### config.mk
export PLATFORM = asap7
export DESIGN_NAME = data_sync
export DESIGN_NICKNAME = d
export VERILOG_FILES = /design/src/rtl/data_sync_pkg.sv /design/src/rtl/data_sync_bit_sync.sv /design/src/rtl/data_sync.sv
export SDC_FILE = /design/constraint.sdc
export NUM_CORES = 1
export LEC_CHECK = 0
export BUFFER_PORTS_ARGS = -buffer_cell BUFx2_ASAP7_75t_R
export CORE_MARGIN = 1.5
export CORE_UTILIZATION = 30
export CORNER = WC
export CTS_CLUSTER_SIZE = 25
export DETAILED_ROUTE_END_ITERATION = 10
export PLACE_DENSITY_LB_ADDON = 0.3
export SYNTH_ARGS = -nofsm -noshare
export SYNTH_HDL_FRONTEND = slang
export SYNTH_SLANG_ARGS = --single-unit
### constraint.sdc
# times in ps, capacitances in fF
create_clock -name clk -period 490 [get_ports clk]
set_input_delay 49 -clock clk [delete_from_list [all_inputs] [get_ports clk]]
set_output_delay 49 -clock clk [all_outputs]
set_load 2 [all_outputs]
### src/rtl/data_sync_pkg.sv
// Shared defaults and helpers for the enable-qualified bus synchronizer.
package data_sync_pkg;

    localparam int DEF_STAGES = 2;
    localparam int DEF_DATA_W = 8;

    // High for exactly one cycle when a level goes from 0 to 1.
    function automatic logic rising_edge(input logic cur, input logic prev);
        return cur & ~prev;
    endfunction

endpackage

### src/rtl/data_sync_bit_sync.sv
// Single-bit multi-flop synchronizer with asynchronous active-low reset.
module bit_sync
    import data_sync_pkg::*;
#(
    parameter int STAGES = DEF_STAGES
) (
    input  logic clk,
    input  logic rst,
    input  logic d,
    output logic q
);

    logic [STAGES-1:0] sff;

    always_ff @(posedge clk or negedge rst) begin
        if (!rst) begin
            sff <= '0;
        end else begin
            sff <= {sff[STAGES-2:0], d};
        end
    end

    assign q = sff[STAGES-1];

endmodule

### src/rtl/data_sync.sv
// Bus CDC: synchronizes the enable, strobes once per rising edge of it,
// and captures the protocol-stable bus on that same strobe.
module data_sync
    import data_sync_pkg::*;
#(
    parameter int STAGES = DEF_STAGES,
    parameter int DATA_W = DEF_DATA_W
) (
    input  logic              clk,
    input  logic              rst,
    input  logic              bus_enable,
    input  logic [DATA_W-1:0] unsync_bus,
    output logic [DATA_W-1:0] sync_bus,
    output logic              enable_pulse
);

    logic sync_en;
    logic en_d;
    logic pulse_gen;

    bit_sync #(
        .STAGES(STAGES)
    ) u_bit_sync (
        .clk (clk),
        .rst (rst),
        .d   (bus_enable),
        .q   (sync_en)
    );

    assign pulse_gen = rising_edge(sync_en, en_d);

    // Stage boundary: edge detect, strobe and data capture share one edge.
    always_ff @(posedge clk or negedge rst) begin
        if (!rst) begin
            en_d         <= 1'b0;
            enable_pulse <= 1'b0;
            sync_bus     <= '0;
        end else begin
            en_d         <= sync_en;
            enable_pulse <= pulse_gen;
            if (pulse_gen) begin
                sync_bus <= unsync_bus;
            end
        end
    end

endmodule

==> results of run 1 <==
how the worst max path moves through the flow:
stage                      startpoint           to  slack [ps]
floorplan           u_bit_sync.sff[1]  sync_bus[0]         264
global placement                 en_d  sync_bus[7]         226
detailed placement               en_d  sync_bus[7]         223
CTS                              en_d  sync_bus[6]         219
global route                     en_d  sync_bus[6]         209
finish                           en_d  sync_bus[6]         221
sequential cells by signal, summed over array words and instances, names as in the netlist:
name / count
en_d: 1
u_bit_sync.sff: 2
enable_pulse: 1
sync_bus: 8
area by class of cell:
| class | instances | share of cell area [%] |
|---|---|---|
| Inverter | 12 | 5.70 |
| Tap cell | 34 | 9.69 |
| Clock buffer | 4 | 3.85 |
| Timing Repair Buffer | 21 | 15.0 |
| Tie cell | 12 | 5.13 |
| Multi-Input combinational cell | 17 | 16.2 |
| Sequential cell | 12 | 44.4 |
power groups by stage:
stage | Clock [mW] | Sequential (mW) | Combinational (mW)
after floorplan | 0 | 0.0222 | 0.00718
after global placement | 0 | 0.0225 | 0.0110
after detailed placement | 0 | 0.0225 | 0.0110
after CTS | 0.0179 | 0.0220 | 0.0113
after global routing | 0.0189 | 0.0221 | 0.0118
final | 0.0176 | 0.0220 | 0.0110
cell families (layout without fill, tap and decap cells):
family / Yosys count / after routing / synth area share [%]
buf+inv: 13 / 37 / 10.4
flops: 12 / 12 / 65.1
compound gates: 11 / 11 / 15.4
simple gates: 6 / 6 / 8.35
other cells: 1 / 12 / 0.626
synth_stat cells, drive strengths merged:
cell / instances / share of area, %
AND3: 5 / 6.3
DFFASRHQN: 12 / 65
NAND2: 1 / 2.1
AO21: 8 / 11
TIEHI: 1 / 0.63
OA21: 3 / 4.4
BUF: 1 / 2.1
INV: 12 / 8.4
layer usage:
metal	global-route usage (%)	part of all wire, %
M2	5.94	40
M3	4.87	40
M4	2.20	12
M5	2.10	7.4
M6	0	0
M7	0	0
worst max-delay path: stages (launching register included):
cell	delay [ps]
DFFASRHQNx1	140
NAND2x2	58
AO21x2	44
through the flow:
stage | setup WS [ps] | instance area [um2] | total power [mW] | hold WS, ps | std cells
5_1_grt | 209 | 10.2 | 0.0528 | 4.96 | 112
4_1_cts | 219 | 10.2 | 0.0512 | 9.70 | 112
3_5_place_dp | 223 | 9.70 | 0.0335 | 55.9 | 106
3_3_place_gp | 226 | 9.70 | 0.0335 | 55.8 | 106
2_1_floorplan | 264 | 7.46 | 0.0294 | 20.8 | 54
6_report | 221 | 10.2 | 0.0506 | 10.9 | 112
==> impl_results.md, run 1 <==
- WL final: 135 um
- Worst skew pair latency: 60 ps
- Clock Tree Root: BUFx2
- M2 wire length: 54 um
- Clk sinks: 12
- 1st-pass router iterations: 2
- First-pass GRT wire length: 215 um
- Peak VDD IR: 1.33 mV
- CP Data Arrival Time: 302 ps
- Row count: 17
- M3 wire len: 54 um
- Number of global-route vias before repair: 489
- Full die area: 61.2 um2
- Post-CTS setup buffers: 0
- Seq pwr share: 43.4%
- Area grow syn2layout: 46.6%
- Hold Fails Final Rpt: 0
- Overflow after GRT: 0
- Routed wl M4: 16 um
- Fmax: 3710 MHz
- CTS Buffer Depth: 2
- Resize count post-CTS: 0
- Outcome: finished, final reports clean
- Critical Path Sink Type: register
- Minimum clock period: 269 ps
- Cell-internal power: 36.8 uW
- Io pins: 20
- Max-Cap Viols: 0
- Combinational Power Share: 21.8%
- Sw Share: 27.2%
- Commonest non-fill, non-tap cell in the layout: BUFx2
- R2R Setup Slk: 221 ps
- Worst hold path class: in -> async
- WP data required: 522 ps
- Filler Cells Inserted: 131
- Fin util: 46.4%
- TritonCTS clock tree: built
- Hold-fix buffers at CTS: 2
- Die height: 7.82 um
- Starting Density: 31.7%
- Max-Slew Margin vs Limit: 63.8%
- Worst-path clk slew: 34 ps
- Leak: 82.7 nW
- Area taken by multi-input logic gates: 1.66 um2
- Worst Clk Skew: 3.96 ps
- Power per cell area: 4950 mW/mm2
- Nets: 90
- Yosys reg bits: 12
- Core area: 22.1 um2
- Seq/Total Area, Yosys: 65.1%
- Setup tns final: 0 ps
- DIE WIDTH: 7.82 um
- FF+latch area: 4.55 um2
- Yosys cell types: 10
- Reg2Reg Launch Point: en_d
- Share of layout cells above drive strength 1: 44.9%
- Yosys warns: 1
- Most frequent cells in the layout: BUFx2, DFFASRHQNx1, TIEHIx1
- Clk pwr share: 34.8%
- Least-Margin Pin Slew: 116 ps
- Crit Path Max Fanout: 9
- Setup-failing EPs final: 0
- DRT antenna net count: 0
- Via count: 471
- Via/cell ratio: 4.21
- RSZ-0062 raised after global routing: false
- Synth Cell Area: 6.98 um2
- Largest net degree at the start of global routing: 13
- Critical path class: reg -> reg
- R2R Path End: sync_bus[6]
- Startpoint Class: register
- Total CTS buffers: 3
- R2R depth: 2
- Period utilization: 55.0%
- Global-route usage over all layers: 3.01%
- Syn Area/Cell: 0.162 um2
- Detail Placement HPWL: 110 um
- ANT cells: 0
- Per-cell routed wire length: 1.21 um
- Switching pwr: 13.8 uW
- # port buffers: 19
- Final Slew Violations: 0
- CTS H-tree lvls: 1
- Post-synthesis cell count: 43
- Final Wtd Congestion: 0.476
- 1st-iter DRT viols: 14
- Post-route DRC: 0
Note: power is estimated with default switching activity, not from simulation.
==> inputs of run 2 (changes only) <==
==> constraint.sdc (replaced) <==
# times in ps, capacitances in fF
create_clock -name clk -period 235 [get_ports clk]
set_input_delay 23.5 -clock clk [delete_from_list [all_inputs] [get_ports clk]]
set_output_delay 23.5 -clock clk [all_outputs]
set_load 2 [all_outputs]
==> run 2 against run 1 <==
The run now ends with setup timing unresolved. Non-clock buffer count increased by 17. Sequential power rose by 110%. Sequential cell count stayed put. Global-route usage rose by 0.11 points. Combinational power increased to 2.9 times the previous value. First-iteration DRC count stayed put. Largest power group unchanged. Highest routed layer unchanged.
==> impl_results.md, run 2 (same netlist as run 1, synthesis figures left out) <==
- TritonCTS clock tree: built
- Power per cell area: 8840 mW/mm2
- 1st-iter DRT viols: 14
- Crit Path Max Fanout: 4
- Commonest non-fill, non-tap cell in the layout: BUFx2
- Most frequent cells in the layout: BUFx2, DFFASRHQNx1, TIEHIx1
- RSZ-0062 raised after global routing: true
- Starting Density: 31.7%
- Filler Cells Inserted: 136
- Global-route usage over all layers: 3.12%
- Outcome: complete, but fails checks
- CTS H-tree lvls: 1
- Pwr Total: 102 uW
- Setup ws final: -9.51 ps
- Combinational Power Share: 31.0%
- Via/cell ratio: 4.37
- Area grow syn2layout: 65.3%
- Post-route DRC: 0
- Total CTS buffers: 3
- Leak: 102 nW
- Minimum clock period: 245 ps
- Largest net degree at the start of global routing: 13
- ANT cells: 0
- Max-Slew Margin vs Limit: 73.5%
- WP data required: 270 ps
- Placed cells: 108
- First-pass GRT wire length: 227 um
- Dpl ws: -8.70 ps
- Period utilization: 104%
- Core area: 22.1 um2
- DIE WIDTH: 7.82 um
- Per-cell routed wire length: 1.17 um
- Worst skew pair latency: 59 ps
- Hold Fails Final Rpt: 0
- Worst-path clk slew: 33 ps
- Die height: 7.82 um
- Slowest CP cell: DFFASRHQNx1
- Critical Path Sink Type: register
- Nets: 108
- WL final: 151 um
- Clk pwr share: 24.4%
- Fin util: 52.3%
- Failing checks: setup timing
- Regs by FF count: sync_bus x8, u_bit_sync.sff x2
- Worst Clk Skew: 3.34 ps
- 1st-pass router iterations: 2
- Worst hold path class: in -> async
- Via count: 564
- # port buffers: 19
- Detail Placement HPWL: 113 um
- Clk sinks: 12
- Seq pwr share: 44.6%
- Cell Chain, Critical Path: BUFx3, NAND2x1, AO21x2
- Final non-filler cell total: 129
- Final Slew Violations: 0
- DRT antenna net count: 0
- Fmax: 4090 MHz
- Cell-internal power: 72.1 uW
- CTS Buffer Depth: 2
- Overflow after GRT: 0
- CP Data Arrival Time: 279 ps
- Io pins: 20
- Critical path class: reg -> reg
- Max stage delay on crit path: 111 ps
- Switching pwr: 29.8 uW
- Startpoint Class: register
- Full die area: 61.2 um2
- Least-Margin Pin Slew: 84.8 ps
- Sw Share: 29.2%
- Number of global-route vias before repair: 530
- Row count: 17
- Largest register FFs: 8
- Share of layout cells above drive strength 1: 53.7%
- Final Wtd Congestion: 0.479
- Peak VDD IR: 3.07 mV
- Largest Register: sync_bus
- Setup-failing EPs final: 8
- Max-Cap Viols: 0
- Clock Tree Root: BUFx2
[run 2: cell types whose count changed in the layout (fill, tap and decap cells not counted), sizes merged]
cell   before  now
NAND2       1    2
BUF        25   41
[run 2: worst paths after layout]
path,to,depth (start not counted),startpoint,slack (ps)
setup / recovery,sync_bus[6],3,en_d,-10
hold / removal,sync_bus[5],3,rst,10
setup reg to reg,sync_bus[6],3,en_d,-10
hold reg to reg,u_bit_sync.sff[1],1,u_bit_sync.sff[0],69
max in group asynchronous,en_d,3,rst,198
min in group clk,sync_bus[1],3,unsync_bus[1],12
[run 2: stage by stage]
step                      TNS [ps]  cell area (um2)  hold slack [ps]
after CTS                    -75.8             10.7             9.28
final                        -61.5             11.5             9.76
after global routing          -125             11.5             8.27
after global placement       -40.3             9.86             30.3
after detailed placement     -54.0             9.86             30.6
after floorplan                  0             7.46            -4.75
[run 2: per-layer routing]
layer  share of wire [%]  routed length, um  vias to the layer above  track usage (%)
M3                    43                 65                       32             5.40
M7                     0                  0                        -                0
M1                     -                  -                      224                -
M2                    42                 64                      298             6.38
M5                   6.0                  9                        0             1.89
M6                     0                  0                        0                0
M4                   7.9                 12                       10             1.86
[run 2: layout make-up]
type	instances	area [um2]	share of cell area, %
Clock buffer	3	0.219	1.89
Sequential cell	12	4.55	39.4
Tie cell	12	0.525	4.55
Tap cell	34	0.991	8.59
Inverter	12	0.583	5.05
Multi-Input combinational cell	18	1.75	15.2
Timing Repair Buffer	38	2.93	25.4
[run 2: power by group through the flow]
stage | logic, mW | registers [mW] | clock network, mW
after CTS | 0.0259 | 0.0456 | 0.0254
final | 0.0316 | 0.0455 | 0.0249
after global routing | 0.0334 | 0.0457 | 0.0268
after detailed placement | 0.0238 | 0.0466 | 0
after floorplan | 0.0149 | 0.0462 | 0
after global placement | 0.0237 | 0.0465 | 0
[run 2: what timing repair did]
item,4_1_cts,5_1_grt
gates cloned,0,1
pin swaps,3,3
setup buffers,1,9
endpoints found under the setup margin,9,16
hold buffers,7,0
resized for setup,0,9
endpoints found under the hold margin,16,0
[run 2: worst max-delay path, delay by kind of cell, from the launching register on]
| kind | cells | cell delay (ps) |
|---|---|---|
| compound gates | 1 | 40 |
| buf+inv | 1 | 41 |
| flops | 1 | 111 |
| simple gates | 1 | 28 |
==> inputs of run 3 (changes only) <==
--- a/config.mk
+++ b/config.mk
@@ -6,10 +6,11 @@
 export NUM_CORES = 1
 export LEC_CHECK = 0
 export BUFFER_PORTS_ARGS = -buffer_cell BUFx2_ASAP7_75t_R
+export CAP_MARGIN = 20
 export CORE_MARGIN = 1.5
-export CORE_UTILIZATION = 30
+export CORE_UTILIZATION = 40
 export CORNER = WC
-export CTS_CLUSTER_SIZE = 25
+export CTS_CLUSTER_SIZE = 10
 export DETAILED_ROUTE_END_ITERATION = 10
 export PLACE_DENSITY_LB_ADDON = 0.3
 export SYNTH_ARGS = -nofsm -noshare
==> run 3 against run 2 <==
The run still ends with setup timing unresolved. Final cell count decreased by 7.0%. Global-route usage increased by 0.56 points. Sequential share of layout area increased by 1.8 points. Critical endpoint is now sync_bus[7]. First-iteration DRC count decreased by 57%. Wire length decreased by 6.6%. Die area decreased by 16%.
==> impl_results.md, run 3 (same netlist as run 1, synthesis figures left out) <==
- Peak VDD IR: 2.21 mV
- Number of global-route vias before repair: 546
- Failing checks: setup timing
- R2R Setup Slk: -6 ps
- Overflow after GRT: 0
- Nets: 103
- Reg2Reg Launch Point: u_bit_sync.sff[1]
- Setup-failing EPs final: 6
- Share of layout cells above drive strength 1: 52.2%
- Largest Register: sync_bus
- M2 wire length: 42 um
- 1st-iter DRT viols: 6
- RSZ-0062 raised after global routing: true
- DRT antenna net count: 0
- Total CTS buffers: 3
- Slowest CP cell: DFFASRHQNx1
- Max-Cap Viols: 0
- Leak: 97.5 nW
- # port buffers: 19
- Area grow syn2layout: 58.2%
- CP Data Arrival Time: 271 ps
- M3 wire len: 65 um
- WL final: 141 um
- Dpl cell area: 9.72 um2
- Power per cell area: 9010 mW/mm2
- Final Slew Violations: 0
- Setup ws final: -5.65 ps
- Hold Fails Final Rpt: 0
- DIE WIDTH: 7.18 um
- R2R Path End: sync_bus[7]
- Fin util: 65.6%
- Least-Margin Pin Slew: 79.5 ps
- Critical Path Sink Type: register
- Dpl ws: -4.12 ps
- Fmax: 4160 MHz
- Via count: 545
- Worst hold path class: in -> async
- Minimum clock period: 241 ps
- Clock Tree Root: BUFx2
- Detail Placement HPWL: 111 um
- Outcome: complete, but fails checks
- Regs by FF count: sync_bus x8, u_bit_sync.sff x2
- ANT cells: 0
- Worst skew pair latency: 59 ps
- Largest net degree at the start of global routing: 13
- Via/cell ratio: 4.54
- CTS Buffer Depth: 2
- Routed wl M4: 23 um
- Post-route DRC: 0
- Worst Clk Skew: 3.66 ps
- Most frequent cells in the layout: BUFx2, DFFASRHQNx1, TIEHIx1
- R2R depth: 3
- CTS H-tree lvls: 1
- Final Wtd Congestion: 0.477
- Final instance area: 11.1 um2
- Global-route usage over all layers: 3.68%
- Pwr Total: 99.6 uW
- Worst-path clk slew: 31 ps
- WP data required: 266 ps
- Critical path class: reg -> reg
- Starting Density: 41.5%
- 1st-pass router iterations: 2
- Max stage delay on crit path: 105 ps
- Commonest non-fill, non-tap cell in the layout: BUFx2
- Io pins: 20
- Full die area: 51.5 um2
- Largest register FFs: 8
- Period utilization: 102%
- Row count: 15
- TritonCTS clock tree: built
- Cell Chain, Critical Path: INVx5, NAND2x2, OA21x2
- Max-Slew Margin vs Limit: 75.2%
- Core area: 16.8 um2
- Clk sinks: 12
- Crit Path Max Fanout: 10
- Per-cell routed wire length: 1.18 um
- First-pass GRT wire length: 222 um
- Die height: 7.18 um
- Startpoint Class: register
[run 3: cell count changes in the layout (fill, tap and decap cells not counted)]
cell     change
BUFx6f       +1
BUFx3        -5
NAND2x1      -1
[run 3: critical path: cells and delay by family (launching register included)]
family          cells  cell delay, ps
compound gates      1              43
buf+inv             1              28
flops               1             105
simple gates        1              35
[run 3: timing repair]
action	CTS	global route
resized for setup	0	6
pin swaps	6	2
hold endpoints to repair	16	0
endpoints found under the setup margin	8	16
setup buffers	0	7
hold buffers	7	0
[run 3: final cells by class]
| class | instances | area (um2) |
|---|---|---|
| Inverter | 12 | 0.583 |
| Tap cell | 30 | 0.875 |
| Timing Repair Buffer | 34 | 2.64 |
| Clock buffer | 3 | 0.219 |
| Fill cell | 105 | 5.79 |
| Tie cell | 12 | 0.525 |
| Multi-Input combinational cell | 17 | 1.66 |
| Sequential cell | 12 | 4.55 |
[run 3: worst max-delay path by stage]
stage,cells past startpoint,from,slack [ps],end
2_1_floorplan,3,u_bit_sync.sff[1],9,sync_bus[0]
3_3_place_gp,3,u_bit_sync.sff[1],-1,sync_bus[7]
3_5_place_dp,3,u_bit_sync.sff[1],-4,sync_bus[0]
4_1_cts,3,u_bit_sync.sff[1],-8,sync_bus[0]
5_1_grt,3,u_bit_sync.sff[1],-13,sync_bus[7]
6_report,3,u_bit_sync.sff[1],-6,sync_bus[7]
[run 3: routing by layer]
| layer | up-vias | track usage [%] | part of all wire (%) |
|---|---|---|---|
| M1 | 213 | - | - |
| M6 | 0 | 0 | 0 |
| M5 | 0 | 2.83 | 7.1 |
| M3 | 45 | 6.39 | 46 |
| M2 | 275 | 6.65 | 30 |
| M4 | 12 | 2.54 | 16 |
| M7 | - | 0 | 0 |
[run 3: where the power goes]
part	switching, mW	total [mW]	internal [mW]
logic	0.0131	0.0299	0.0167
registers	0.00172	0.0456	0.0439
clock network	0.0138	0.0241	0.0102
total	0.0287	0.0996	0.0708
[run 3: metrics by stage]
step                      TNS (ps)  cells  hold WS [ps]
final                        -21.1    120          9.35
after global routing         -76.7    120          8.85
after CTS                    -28.6    113          8.86
after detailed placement     -20.5    103          30.4
after global placement       -1.79    103          30.3
after floorplan                  0     54         -4.75
